--- src/rtl/ifelse_flag_monitor.sv ---
// ifelse_flag_monitor
// Windowed statistics on the if/else priority decoder outputs. Over each
// WINDOW-cycle window it counts rising edges of b, counts cycles with c high
// and captures the last d code. Each window summary is offered on a
// valid/ready report port and held stable until it is accepted.
// Optional build macro: IFELSE_FLAG_MONITOR_OVF_EN adds the rpt_ovf output,
// a sticky per-window flag raised when a saturated counter sees another
// increment.
module ifelse_flag_monitor #(
    parameter int CNT_W  = 8,
    parameter int WINDOW = 16,
    parameter int WIN_W  = 8
) (
    input  logic             clock,
    input  logic             reset,
    input  logic             b_in,
    input  logic             c_in,
    input  logic [1:0]       d_in,
    input  logic             enable,
    input  logic             rpt_ready,
    output logic             rpt_valid,
    output logic [CNT_W-1:0] rpt_b_rise,
    output logic [CNT_W-1:0] rpt_c_high,
    output logic [1:0]       rpt_d_last,
`ifdef IFELSE_FLAG_MONITOR_OVF_EN
    output logic             rpt_ovf,
`endif
    output logic             busy
);

    typedef enum logic [1:0] {
        IDLE  = 2'd0,
        ACCUM = 2'd1,
        HOLD  = 2'd2
    } state_t;

    localparam logic [CNT_W-1:0] CNT_MAX  = '1;
    localparam logic [WIN_W-1:0] WIN_LAST = WIN_W'(WINDOW - 1);

    state_t           state_q, state_d;
    logic [WIN_W-1:0] win_cnt_q, win_cnt_d;
    logic [CNT_W-1:0] b_cnt_q, b_cnt_d;
    logic [CNT_W-1:0] c_cnt_q, c_cnt_d;
    logic             b_prev_q;
    logic [CNT_W-1:0] rpt_b_q, rpt_b_d;
    logic [CNT_W-1:0] rpt_c_q, rpt_c_d;
    logic [1:0]       rpt_d_q, rpt_d_d;
    logic             rise;
    logic             win_end;
    logic             accum_run;
    logic [CNT_W-1:0] b_inc;
    logic [CNT_W-1:0] c_inc;
`ifdef IFELSE_FLAG_MONITOR_OVF_EN
    logic             ovf_q, ovf_d;
    logic             rpt_ovf_q, rpt_ovf_d;
    logic             ovf_hit;
`endif

    // Increment by one unless already at the all-ones ceiling.
    function automatic logic [CNT_W-1:0] sat_inc(input logic [CNT_W-1:0] v,
                                                  input logic             inc);
        logic [CNT_W-1:0] r;
        r = v;
        if (inc && (v != CNT_MAX)) begin
            r = v + CNT_W'(1);
        end
        return r;
    endfunction

    assign rise      = b_in & ~b_prev_q;
    assign win_end   = (win_cnt_q == WIN_LAST);
    // Samples only count in ACCUM while enable stays high; a low enable aborts.
    assign accum_run = (state_q == ACCUM) && enable;
    assign b_inc     = sat_inc(b_cnt_q, rise);
    assign c_inc     = sat_inc(c_cnt_q, c_in);
`ifdef IFELSE_FLAG_MONITOR_OVF_EN
    assign ovf_hit   = (rise && (b_cnt_q == CNT_MAX)) || (c_in && (c_cnt_q == CNT_MAX));
`endif

    // State register.
    always_ff @(posedge clock) begin
        if (reset) begin
            state_q <= IDLE;
        end else begin
            state_q <= state_d;
        end
    end

    // Next-state logic: start on enable, abort on enable drop, hold until handshake.
    always_comb begin
        state_d = state_q;
        case (state_q)
            IDLE: begin
                if (enable) state_d = ACCUM;
            end
            ACCUM: begin
                if (!enable)      state_d = IDLE;
                else if (win_end) state_d = HOLD;
            end
            HOLD: begin
                if (rpt_ready) state_d = enable ? ACCUM : IDLE;
            end
            default: state_d = IDLE;
        endcase
    end

    // Counter and report next values; counters fall back to zero outside a running window.
    always_comb begin
        win_cnt_d = '0;
        b_cnt_d   = '0;
        c_cnt_d   = '0;
        rpt_b_d   = rpt_b_q;
        rpt_c_d   = rpt_c_q;
        rpt_d_d   = rpt_d_q;
`ifdef IFELSE_FLAG_MONITOR_OVF_EN
        ovf_d     = 1'b0;
        rpt_ovf_d = rpt_ovf_q;
`endif
        if (accum_run) begin
            if (win_end) begin
                // Final cycle's samples are folded straight into the report.
                rpt_b_d   = b_inc;
                rpt_c_d   = c_inc;
                rpt_d_d   = d_in;
`ifdef IFELSE_FLAG_MONITOR_OVF_EN
                rpt_ovf_d = ovf_q | ovf_hit;
`endif
            end else begin
                win_cnt_d = win_cnt_q + WIN_W'(1);
                b_cnt_d   = b_inc;
                c_cnt_d   = c_inc;
`ifdef IFELSE_FLAG_MONITOR_OVF_EN
                ovf_d     = ovf_q | ovf_hit;
`endif
            end
        end
    end

    // Datapath registers; b_prev tracks b_in in every state so edges spanning a window start are seen.
    always_ff @(posedge clock) begin
        if (reset) begin
            win_cnt_q <= '0;
            b_cnt_q   <= '0;
            c_cnt_q   <= '0;
            b_prev_q  <= 1'b0;
            rpt_b_q   <= '0;
            rpt_c_q   <= '0;
            rpt_d_q   <= '0;
`ifdef IFELSE_FLAG_MONITOR_OVF_EN
            ovf_q     <= 1'b0;
            rpt_ovf_q <= 1'b0;
`endif
        end else begin
            win_cnt_q <= win_cnt_d;
            b_cnt_q   <= b_cnt_d;
            c_cnt_q   <= c_cnt_d;
            b_prev_q  <= b_in;
            rpt_b_q   <= rpt_b_d;
            rpt_c_q   <= rpt_c_d;
            rpt_d_q   <= rpt_d_d;
`ifdef IFELSE_FLAG_MONITOR_OVF_EN
            ovf_q     <= ovf_d;
            rpt_ovf_q <= rpt_ovf_d;
`endif
        end
    end

    // Outputs decoded from the registered state; HOLD is exactly the report-valid state.
    always_comb begin
        rpt_valid = (state_q == HOLD);
        busy      = (state_q != IDLE);
    end

    assign rpt_b_rise = rpt_b_q;
    assign rpt_c_high = rpt_c_q;
    assign rpt_d_last = rpt_d_q;
`ifdef IFELSE_FLAG_MONITOR_OVF_EN
    assign rpt_ovf    = rpt_ovf_q;
`endif

endmodule

--- config.mk ---
export PLATFORM = asap7
export DESIGN_NAME = ifelse_flag_monitor
export DESIGN_NICKNAME = d
export VERILOG_FILES = /design/src/rtl/ifelse_flag_monitor.sv
export SDC_FILE = /design/constraint.sdc
export NUM_CORES = 1
export LEC_CHECK = 0
export BUFFER_PORTS_ARGS = -buffer_cell BUFx2_ASAP7_75t_R
export CORE_MARGIN = 1
export CORE_UTILIZATION = 60
export CORNER = BC
export DETAILED_ROUTE_END_ITERATION = 16
export PLACE_DENSITY = 0.88
export SETUP_SLACK_MARGIN = 2.0
export SLEW_MARGIN = 20
export SYNTH_ARGS = -nofsm -noshare
export SYNTH_HDL_FRONTEND = slang
export SYNTH_SLANG_ARGS = --single-unit
--- constraint.sdc ---
# times in ps, capacitances in fF
create_clock -name clock -period 269 [get_ports clock]
set_input_delay 13.45 -clock clock [delete_from_list [all_inputs] [get_ports clock]]
set_output_delay 13.45 -clock clock [all_outputs]
set_load 2 [all_outputs]
==> results of run 1 <==
[cell type report]
| type | instances | area [um^2] |
|---|---|---|
| Clock buffer | 6 | 0.5978 |
| Sequential cell | 45 | 13.12 |
| Timing Repair Buffer | 36 | 2.683 |
| Fill cell | 256 | 15.18 |
| Clock inverter | 1 | 0.07290 |
| Inverter | 30 | 1.312 |
| Multi-Input combinational cell | 154 | 16.69 |
| Tap cell | 52 | 1.516 |
[timing repair]
item / in CTS / in global routing
setup buffers: 0 / 0
endpoints found under the hold margin: 4 / 0
hold buffers: 5 / 0
[critical path, delay by kind of cell, from the launching register on]
family	cells	cell delay [ps]
simple gates	3	123
flops	1	55
compound gates	1	38
[Yosys cell counts]
cell type	number
INVx1	30
AO21x1	7
AND2x4	10
OR2x2	4
OR3x4	1
NOR3x1	4
OA211x2	10
AND5x1	8
OR4x2	1
NAND2x1	13
BUFx12f	1
OA21x2	3
OA31x2	1
AO22x1	8
BUFx2	9
AND2x2	4
AOI21x1	8
AND4x2	1
OAI21x1	2
OR4x1	6
OR5x1	5
XOR2x2	3
AO32x1	2
AOI211x1	2
XNOR2x2	2
DFFHQNx1	45
AND4x1	4
NOR2x1	18
OR3x1	12
BUFx6f	1
AND3x1	14
OR3x2	1
[cell usage in the layout (no fill, tap or decap), types with 3 or more instances in the layout]
cell type and n:
AND2x2 4, AND2x4 10, AND3x1 14, AND4x1 4
AND5x1 8, AO21x1 7, AO22x1 8, AOI21x1 8
BUFx2 37, BUFx3 4, DFFHQNx1 45, INVx1 30
NAND2x1 13, NOR2x1 18, NOR3x1 4, OA211x2 10
OA21x2 3, OR2x2 4, OR3x1 12, OR4x1 6
OR5x1 5, XOR2x2 3
[final timing paths]
path            startpoint             to  slack, ps  cells past startpoint
max           win_cnt_q[0]  rpt_b_rise[3]         47                      4
min              rpt_ready     state_q[1]          2                      4
max reg2reg   win_cnt_q[0]  rpt_b_rise[3]         47                      4
min reg2reg  rpt_c_high[0]  rpt_c_high[0]         42                      1
[power groups by stage]
stage          registers, uW  logic, uW  clock network [uW]
6_report                 254       22.4                 134
3_3_place_gp             264       20.5                   0
3_5_place_dp             264       20.7                   0
4_1_cts                  254       22.4                 133
5_1_grt                  254       23.5                 141
2_1_floorplan            264       16.7                   0
[kinds of logic (layout without fill, tap and decap cells)]
family	count (synthesis)	in the layout
compound gates	43	43
buf+inv	41	73
xor+xnor	5	5
simple gates	106	106
flops	45	45
[state kept, by name (all words and copies together) (netlist names)]
| register | cells |
|---|---|
| win_cnt_q | 8 |
| b_prev_q | 1 |
| rpt_d_last | 2 |
| state_q | 2 |
| b_cnt_q | 8 |
| rpt_c_high | 8 |
| c_cnt_q | 8 |
| rpt_b_rise | 8 |
[stage by stage]
stage / hold slack [ps] / util [%] / cell area [um^2] / cells
after floorplan: 16.41 / - / 32.19 / 240
after global placement: 30.82 / 68.32 / 34.96 / 312
after detailed placement: 31.19 / 68.32 / 34.96 / 312
after CTS: 2.318 / 70.34 / 36.00 / 324
after global routing: 0.9400 / 70.34 / 36.00 / 324
final: 2.245 / 70.34 / 36.00 / 324
[layer usage]
| metal | global-route usage [%] | wire (um) | up-vias |
|---|---|---|---|
| M1 | - | - | 904 |
| M2 | 18.52 | 212 | 1203 |
| M3 | 16.97 | 276 | 151 |
| M4 | 2.391 | 50 | 22 |
| M5 | 2.545 | 17 | 0 |
| M6 | 0 | 0 | 0 |
| M7 | 0 | 0 | - |
==> key figures, run 1 <==
Outcome
  • Outcome: finished clean

Detailed routing
  • Drt initial violations: 45
  • Final WL: 556 um
  • # DRC: 0
  • 1st-pass router iterations: 2
  • Via Count: approximately 2300
  • Post-DRT Antenna Nets: 0
  • Wirelength per Cell: around 1.7 um
  • Via-per-instance ratio: slightly above 7

Logic synthesis
  • Syn Inst Count: 240
  • Yosys top cell by area: DFFHQNx1
  • Post-synthesis simple-gate area fraction: 33.51%
  • Seq/Total Area, Yosys: between 40% and 50%
  • Post-synthesis xor/xnor area fraction: under 10%
  • Synth cell types: 32
  • Largest family of logic cells by synthesized area: simple AND/OR/NAND/NOR gates
  • YS warnings: 1
  • Seq cells post-synth: between 40 and 50
  • Post-synthesis adder-cell area fraction: 0%
  • Compound-Gate Fraction of Synth Area: about 16%
  • Synth Cell Area: between 30 and 40 um^2
  • Synth area leaders: DFFHQNx1, NOR2x1, AND2x4
  • Yosys top cell area share: between 40% and 50%
  • Syn_area_per_cell: approximately 0.13 um^2
  • Synth Net Count: between 200 and 250

Critical path
  • Critical Path Sink Type: flip-flop
  • Crit path kind: reg2reg
  • Critical path fanouts, max: 16
  • CP startpoint kind: flip-flop
  • Max stage delay on crit path: roughly 55 ps
  • Critical Path RT: ~310 ps
  • Critical path arrival: about 260 ps
  • CP max-delay cell: DFFHQNx1
  • CP cell instances: OR4x2, NOR3x1, NAND2x1, AO32x1

STA
  • Sum Neg Setup Slack: 0 ps
  • Slew Viols, Final: 0
  • Max-slew headroom: between 70% and 80%
  • Clock skew: slightly above 4 ps
  • Setup violators final: 0
  • Final hold violation count: 0
  • Worst setup margin: between 40 and 50 ps
  • Final worst path period need: ~220 ps
  • Fmax: approximately 4500 MHz
  • Slew @ Worst Pin: 90.41 ps
  • RSZ-0062 raised after global routing: no
  • Period utilization: slightly above 80%

Power
  • Cell-internal power: roughly 310 uW
  • Sw Ratio: a little under a quarter
  • Clk pwr share: between 30% and 40%
  • Leakage: roughly 0.022 uW
  • Switching pwr: 96.61 uW
  • Pwr Total: ~410 uW
  • Seq pwr share: between 60% and 70%
  • Combinational Power Share: between 5 and 6%
  • Max VDD drop: approximately 2.9 mV
  • Power density cells: ~11000 nW/um^2

Global route
  • GRT Util Overall: under 10%
  • Largest net degree at the start of global routing: 17
  • Vias in the first global route: 2080
  • First-pass GRT wire length: 938 um
  • Remaining Overflow, GRT: 0

Job
  • MaxCap Viol Count: 0

Clock network
  • Longest Clk Path Bufs: 2
  • CTS tree: built
  • Clock transition at path regs: between 20 and 30 ps
  • TritonCTS Buffers: 5
  • CTS H-tree depth: 2
  • Worst-Skew Late Latency: approximately 41 ps
  • Post-CTS Resized: 0
  • Number of clock sinks: 45
  • Root Buffer: BUFx2

Floorplanning
  • Die X: between 9 and 10 um
  • Cell row count: 26
  • Die height: between 9 and 10 um
  • IO Pins: 28
  • Die Area: about 87 um^2
  • Initial Util: between 60% and 70%
  • Total core area: slightly above 50 um^2

Layout
  • Antenna diodes: 0
  • Fraction of final layout cells sized beyond drive strength 1: around 30%
  • Layout area overhead: 11.82%
  • Nets: 280

Place
  • GPL Wtd Cong: about 0.52
  • DP HPWL: 414 um
  • DP Worst Slack: roughly 49 ps
  • Count of input and output buffers: 27

Min path
  • Hold Crit Class: in2reg
(Power assumes the default switching activity.)
==> inputs of run 2 (changes only) <==
- ABC_AREA: default -> 1
- CORE_UTILIZATION: 60 -> 58
- PLACE_DENSITY: 0.88 -> 0.86
- clock period: 269 -> 215 ps (I/O delays scaled with it)
==> run 2 against run 1 <==
  * Via count is 17% lower
  * Clock-buffer cell count is 2 higher
  * Register-to-register slack worse by 7 ps
  * Worst hold slack better by 1.3 ps
  * Synthesized area is 3.2% higher
  * Synthesized cell count is 1.7% higher
  * Combinational power is 47% higher
==> key figures, run 2 <==
Logic synthesis
  • Yosys top cell area share: 39.49% (-1.3 points)
  • Seq/Total Area, Yosys: 39.49% (-1.3 points)
  • YS warnings: 1 (unchanged)
  • Syn Inst Count: 244 (+1.7%)
  • Synth Cell Area: 33.23 um^2 (+3.2%)
  • Synth cell count leaders: DFFHQNx1, INVx1, NOR2x1
  • Syn_area_per_cell: 0.1362 um^2 (+1.5%)
  • Seq cells post-synth: 45 (unchanged)
  • Top FF cell, synth: DFFHQNx1
  • Async S/R FF share, synth: 0% (unchanged)
  • Synth area leaders: DFFHQNx1, OAI21x1, NOR2x1
  • Yosys top cell by area: DFFHQNx1
  • Most frequent cell after synthesis: DFFHQNx1
  • Synth Net Count: 252 (+1.6%)
  • Synth cell types: 25 (-22%)

Critical path
  • Critical Path Sink Type: flip-flop
  • Crit path kind: reg2reg
  • Critical path arrival: 207 ps (-55 ps)
  • Critical Path RT: 247 ps (-62 ps)
  • Critical path fanouts, max: 10 (-6)
  • CP startpoint kind: flip-flop

Clock network
  • Number of clock sinks: 45 (unchanged)
  • TritonCTS Buffers: 5 (unchanged)
  • Worst-Skew Late Latency: 41 ps (about the same)
  • Longest Clk Path Bufs: 2 (unchanged)
  • Root Buffer: BUFx2
  • CTS tree: built
  • Clock transition at path regs: 28 ps (-2 ps)
  • CTS H-tree depth: 2 (unchanged)
  • Post-CTS Resized: 0 (unchanged)

Global route
  • Vias in the first global route: 1975 (-5.0%)
  • Remaining Overflow, GRT: 0 (unchanged)
  • GRT Util Overall: 6.653% (-1.7 points)
  • Largest net degree at the start of global routing: 14 (-3)
  • First-pass GRT wire length: 778 um (-17%)

Layout
  • Most common cell after layout, fill and taps aside: DFFHQNx1
  • Commonest non-fill, non-tap cells in the layout: DFFHQNx1, BUFx2, INVx1
  • Layout area overhead: 14.26%
  • Antenna diodes: 0 (unchanged)
  • Reg area: 13.12 um^2 (unchanged)
  • Nets: 297 (+6.1%)
  • Fraction of final layout cells sized beyond drive strength 1: 32.41% (+1.5 points)
  • Area of the multi-input gates: 17.12 um^2 (+2.5%)
  • Fin util: 69.38% (-0.96 points)
  • Fillcell total: 264 (+3.1%)

STA
  • Slew @ Worst Pin: 46.12 ps (-44.29 ps)
  • Final hold violation count: 0 (unchanged)
  • Final worst path period need: 175.0 ps (-47.35 ps)
  • Setup violators final: 0 (unchanged)
  • RSZ-0062 raised after global routing: no
  • Slew Viols, Final: 0 (unchanged)
  • Period utilization: 81.38% (-1.3 points)
  • Max-slew headroom: 85.59% (+14 points)
  • Sum Neg Setup Slack: 0 ps (unchanged)
  • Fmax: 5716 MHz (+27%)
  • Clock skew: 3.849 ps (-0.2981 ps)

Detailed routing
  • Wirelength per Cell: 1.265 um (-26%)
  • # DRC: 0 (unchanged)
  • Via Count: 1890 (-17%)
  • Drt initial violations: 31 (-31%)
  • 1st-pass router iterations: 2 (unchanged)
  • Final WL: 435 um (-22%)
  • Post-DRT Antenna Nets: 0 (unchanged)
  • Via-per-instance ratio: 5.494 (-22%)

Floorplanning
  • Die X: 9.568 um (+2.6%)
  • Total core area: 54.72 um^2 (+6.9%)
  • Initial Util: 60.72% (-2.2 points)
  • Cell row count: 27 (+3.8%)
  • Die height: 9.568 um (+2.6%)
  • IO Pins: 28 (unchanged)
  • Die Area: 91.55 um^2 (+5.3%)

Power
  • Seq pwr share: 59.2% (-2.7 points)
  • Max VDD drop: 3.302 mV (+13%)
  • Switching pwr: 121.3 uW (+26%)
  • Power density cells: 14100 nW/um^2 (+24%)
  • Sw Ratio: 22.66% (-0.89 points)
  • Cell-internal power: 414.0 uW (+32%)
  • Combinational Power Share: 6.1% (+0.6 points)
  • Leakage: 0.02267 uW (+4.4%)
  • Clk pwr share: 34.7% (+2.0 points)

Job
  • MaxCap Viol Count: 0 (unchanged)

Outcome
  • Outcome: finished clean

Place
  • Count of input and output buffers: 27 (unchanged)
  • DP HPWL: 351.1 um (-15%)
  • GPL Wtd Cong: 0.5271 (+0.61%)

Min path
  • Hold Crit Class: in2reg
-- run 2: changes by cell type after synthesis, sizes merged, moves of 5 or more --
| cell | delta |
|---|---|
| NAND2 | +10 |
| OAI21 | +25 |
| AND4 | -5 |
| NAND3 | +6 |
| OR3 | -14 |
| AOI21 | +9 |
| AO22 | -8 |
| INV | +11 |
| OR5 | -5 |
| NOR2 | +22 |
| OR4 | -7 |
| OA211 | -10 |
| AND5 | -8 |
| AND3 | -9 |
-- run 2: cell type report --
type                            instances  area share [%]
Clock buffer                            8           2.189
Inverter                               41           4.800
Multi-Input combinational cell        151           45.08
Sequential cell                        45           34.56
Tap cell                               54           4.147
Timing Repair Buffer                   45           9.217
-- run 2: timing repair --
action / CTS / global route
setup buffers: 0 / 0
hold buffers: 11 / 0
hold endpoints to repair: 6 / 0
-- run 2: critical path, cell delays in order, from the launching register on --
cell and delay [ps]:
DFFHQNx1 50, NOR2x2 17, NAND2x2 20, OR2x2 23, NAND3x2 18, BUFx6f 25, NOR2x1 10
-- run 2: kinds of logic after synthesis --
family	count (synthesis)	synth area share, %
and+or+nand+nor	92	29.88
AOI/OAI and AO/OA	51	17.77
buffers and inverters	48	8.995
DFF	45	39.49
xor gates and xnor gates	8	3.861
-- run 2: worst paths after layout --
kind / start / to / slack (ps) / cells after the start
worst max register to register: win_cnt_q[0] / c_cnt_q[4] / 40 / 6
worst min-delay path: c_in / rpt_c_high[1] / 4 / 4
worst max-delay path: win_cnt_q[0] / c_cnt_q[4] / 40 / 6
worst min register to register: rpt_d_last[0] / rpt_d_last[0] / 37 / 1
-- run 2: power groups by stage --
stage	clock (uW)	combinational (uW)	sequential [uW]
after global routing	197	34.3	317
after floorplan	0	23.1	329
after detailed placement	0	28.6	329
after global placement	0	28.5	329
after CTS	189	33.1	317
final	186	32.9	317
-- run 2: stage by stage --
stage               total power [uW]  hold slack, ps  std cells  worst slack [ps]  instance area (um^2)
floorplan                      352.5           12.90        244             56.65                 33.23
global placement               358.0           26.88        325             41.59                 36.33
detailed placement             358.1           26.86        325             39.20                 36.33
CTS                            538.4           2.286        344             40.81                 37.97
global route                   548.5           2.562        344             32.48                 37.97
finish                         535.4           3.511        344             40.04                 37.97
-- run 2: metal layers --
metal	vias to the layer above	GRT usage [%]	routed length, um
M1	839	-	-
M7	-	0	0
M4	22	2.572	24
M3	42	14.11	219
M6	0	0	0
M2	987	12.78	171
M5	0	2.879	19
==> inputs of run 3 (changes only) <==
- CORE_UTILIZATION: 58 -> 53
- PLACE_DENSITY: 0.86 -> 0.83
- clock period: 215 -> 147 ps (I/O delays scaled with it)
==> run 3 against run 2 <==
  * The run now ends with setup timing unresolved
  * Die area is 7.4% higher
  * Register-to-register slack worse by 48 ps
  * Worst setup slack worse by 48 ps
  * Wire length is 18% higher
  * Non-clock buffer count is 42 higher
  * Clock power is 33% higher
  * Clock skew is 0.16 ps lower
  * Utilization is 0.40 points lower
  * Clock-buffer cell count is 2 lower
  * Combinational power is 76% higher
  * Global-route usage is 0.32 points higher
  * First-iteration DRC count is 45% lower
  * Largest cell class unchanged
==> key figures, run 3 (synthesis gave the netlist of run 2 again) <==
Place
  • GPL Wtd Cong: 0.5358 (+1.7%)
  • DP HPWL: 388.1 um (+11%)
  • Count of input and output buffers: 27 (unchanged)
  • DP Cell Count: 360 (+11%)
  • DP Worst Slack: -9.609 ps (-48.81 ps)

Critical path
  • Critical Path Sink Type: flip-flop
  • Crit path kind: reg2reg
  • Top Family by Delay on Critical Path: simple AND/OR/NAND/NOR gates
  • Critical path fanouts, max: 9 (-1)
  • Critical path buffers and inverters: 1 (unchanged)
  • CP cell instances: NOR2x2, NAND2x2, OR2x2, NAND3x2, BUFx6f, NOR2x1
  • Critical path arrival: 187 ps (-20 ps)
  • CP max-delay cell: DFFHQNx1
  • CP startpoint kind: flip-flop
  • Critical Path RT: 178 ps (-68 ps)
  • Max stage delay on crit path: 50 ps (about the same)

Layout
  • Most common cell after layout, fill and taps aside: DFFHQNx1
  • Antenna diodes: 0 (unchanged)
  • Nets: 339 (+14%)
  • Commonest non-fill, non-tap cells in the layout: DFFHQNx1, BUFx2, BUFx3
  • Layout area overhead: 28.17%
  • Final non-filler cell total: 389 (+13%)
  • Fraction of final layout cells sized beyond drive strength 1: 44.11% (+12 points)

Detailed routing
  • Via Count: 2158 (+14%)
  • 1st-pass router iterations: 2 (unchanged)
  • Final WL: 515 um (+18%)
  • Post-DRT Antenna Nets: 0 (unchanged)
  • Via-per-instance ratio: 5.548 (+0.97%)
  • Wirelength per Cell: 1.324 um (+4.7%)
  • Drt initial violations: 17 (-45%)
  • # DRC: 0 (unchanged)

Min path
  • Hold Crit Class: in2reg

STA
  • Fmax: 6438 MHz (+13%)
  • Final hold violation count: 0 (unchanged)
  • Clock skew: 3.686 ps (-0.1632 ps)
  • Slew @ Worst Pin: 75.27 ps (+29.15 ps)
  • Final worst path period need: 155.3 ps (-19.62 ps)
  • RSZ-0062 raised after global routing: yes
  • Slew Viols, Final: 0 (unchanged)
  • Setup violators final: 41 (+41)
  • Period utilization: 105.7% (+24 points)
  • Worst setup margin: -8.339 ps (-48.38 ps)
  • Max-slew headroom: 76.48% (-9.1 points)

Global route
  • GRT Util Overall: 6.971% (+0.32 points)
  • Remaining Overflow, GRT: 0 (unchanged)
  • Vias in the first global route: 2170 (+9.9%)
  • First-pass GRT wire length: 888 um (+14%)
  • Largest net degree at the start of global routing: 20 (+6)

Floorplanning
  • Total core area: 61.73 um^2 (+13%)
  • Die X: 9.917 um (+3.6%)
  • Cell row count: 29 (+7.4%)
  • IO Pins: 28 (unchanged)
  • Die Area: 98.35 um^2 (+7.4%)
  • Die height: 9.917 um (+3.6%)
  • Initial Util: 53.83% (-6.9 points)

Clock network
  • CTS tree: built
  • CTS H-tree depth: 2 (unchanged)
  • Clock transition at path regs: 30 ps (+2 ps)
  • Longest Clk Path Bufs: 2 (unchanged)
  • Root Buffer: BUFx2
  • Number of clock sinks: 45 (unchanged)
  • Worst-Skew Late Latency: 41 ps (about the same)
  • TritonCTS Buffers: 5 (unchanged)

Power
  • Cell-internal power: 583.4 uW (+41%)
  • Combinational Power Share: 7.5% (+1.4 points)
  • Clk pwr share: 32.2% (-2.5 points)
  • Power density cells: 18020 nW/um^2 (+28%)
  • Max VDD drop: 5.225 mV (+58%)
  • Seq pwr share: 60.3% (+1.1 points)
  • Leakage: 0.02956 uW (+30%)
  • Sw Ratio: 23.97% (+1.3 points)
  • Switching pwr: 183.9 uW (+52%)

Outcome
  • Failing checks: setup timing
  • Outcome: finished, violations left

Job
  • MaxCap Viol Count: 0 (unchanged)
run 3: layer usage:
layer	part of all wire (%)	wire [um]	track usage [%]
M5	2.5	13	1.855
M3	54	280	16.02
M7	0	0	0
M4	6.4	33	2.523
M2	36	187	13.16
M6	0	0	0
run 3: path summary, 6_finish.rpt:
check	start	endpoint	slack, ps	depth (start not counted)
worst max register to register	win_cnt_q[0]	c_cnt_q[6]	-8	6
worst min-delay path	d_in[0]	rpt_d_last[0]	2	5
worst max-delay path	win_cnt_q[0]	c_cnt_q[6]	-8	6
worst min register to register	rpt_d_last[1]	rpt_d_last[1]	38	1
run 3: power groups by stage:
stage	clock network, uW	logic (uW)	registers, uW
4_1_cts	248	56.6	463
6_report	247	57.8	463
3_5_place_dp	0	48.5	481
2_1_floorplan	0	33.7	482
3_3_place_gp	0	48.2	481
5_1_grt	259	60.1	463
run 3: per-stage QoR:
step | instance area (um^2) | util [%] | TNS, ps | power [uW] | hold WS (ps)
detailed placement | 39.34 | 63.72 | -213.4 | 529.8 | 23.60
finish | 42.59 | 68.99 | -198.7 | 767.4 | 1.911
global route | 42.59 | 68.99 | -456.3 | 782.1 | 1.501
global placement | 39.34 | 63.72 | -154.8 | 529.4 | 23.60
floorplan | 33.23 | - | -355.8 | 515.4 | 9.503
CTS | 41.93 | 67.93 | -172.5 | 767.5 | 1.388
run 3: what timing repair did:
item / in CTS / in global routing
pin swaps: 14 / 17
hold buffers: 13 / 0
hold endpoints to repair: 8 / 0
setup buffers: 5 / 2
gates resized for setup: 11 / 10
cloned: 1 / 1
endpoints found under the setup margin: 42 / 44
run 3: worst reg2reg max path, stage delays in order (launching register included):
cell and delay [ps]:
DFFHQNx1 50, NOR2x2 13, NAND2x2 16, OR2x2 22, NAND3x2 11, BUFx6f 22, NOR2x1 11
run 3: cell type report:
cell class / count / area (um^2)
Fill cell: 320 / 19.14
Multi-Input combinational cell: 151 / 17.64
Sequential cell: 45 / 13.12
Timing Repair Buffer: 87 / 7.582
Inverter: 41 / 1.881
Tap cell: 58 / 1.691
Clock buffer: 6 / 0.5978
Clock inverter: 1 / 0.07290
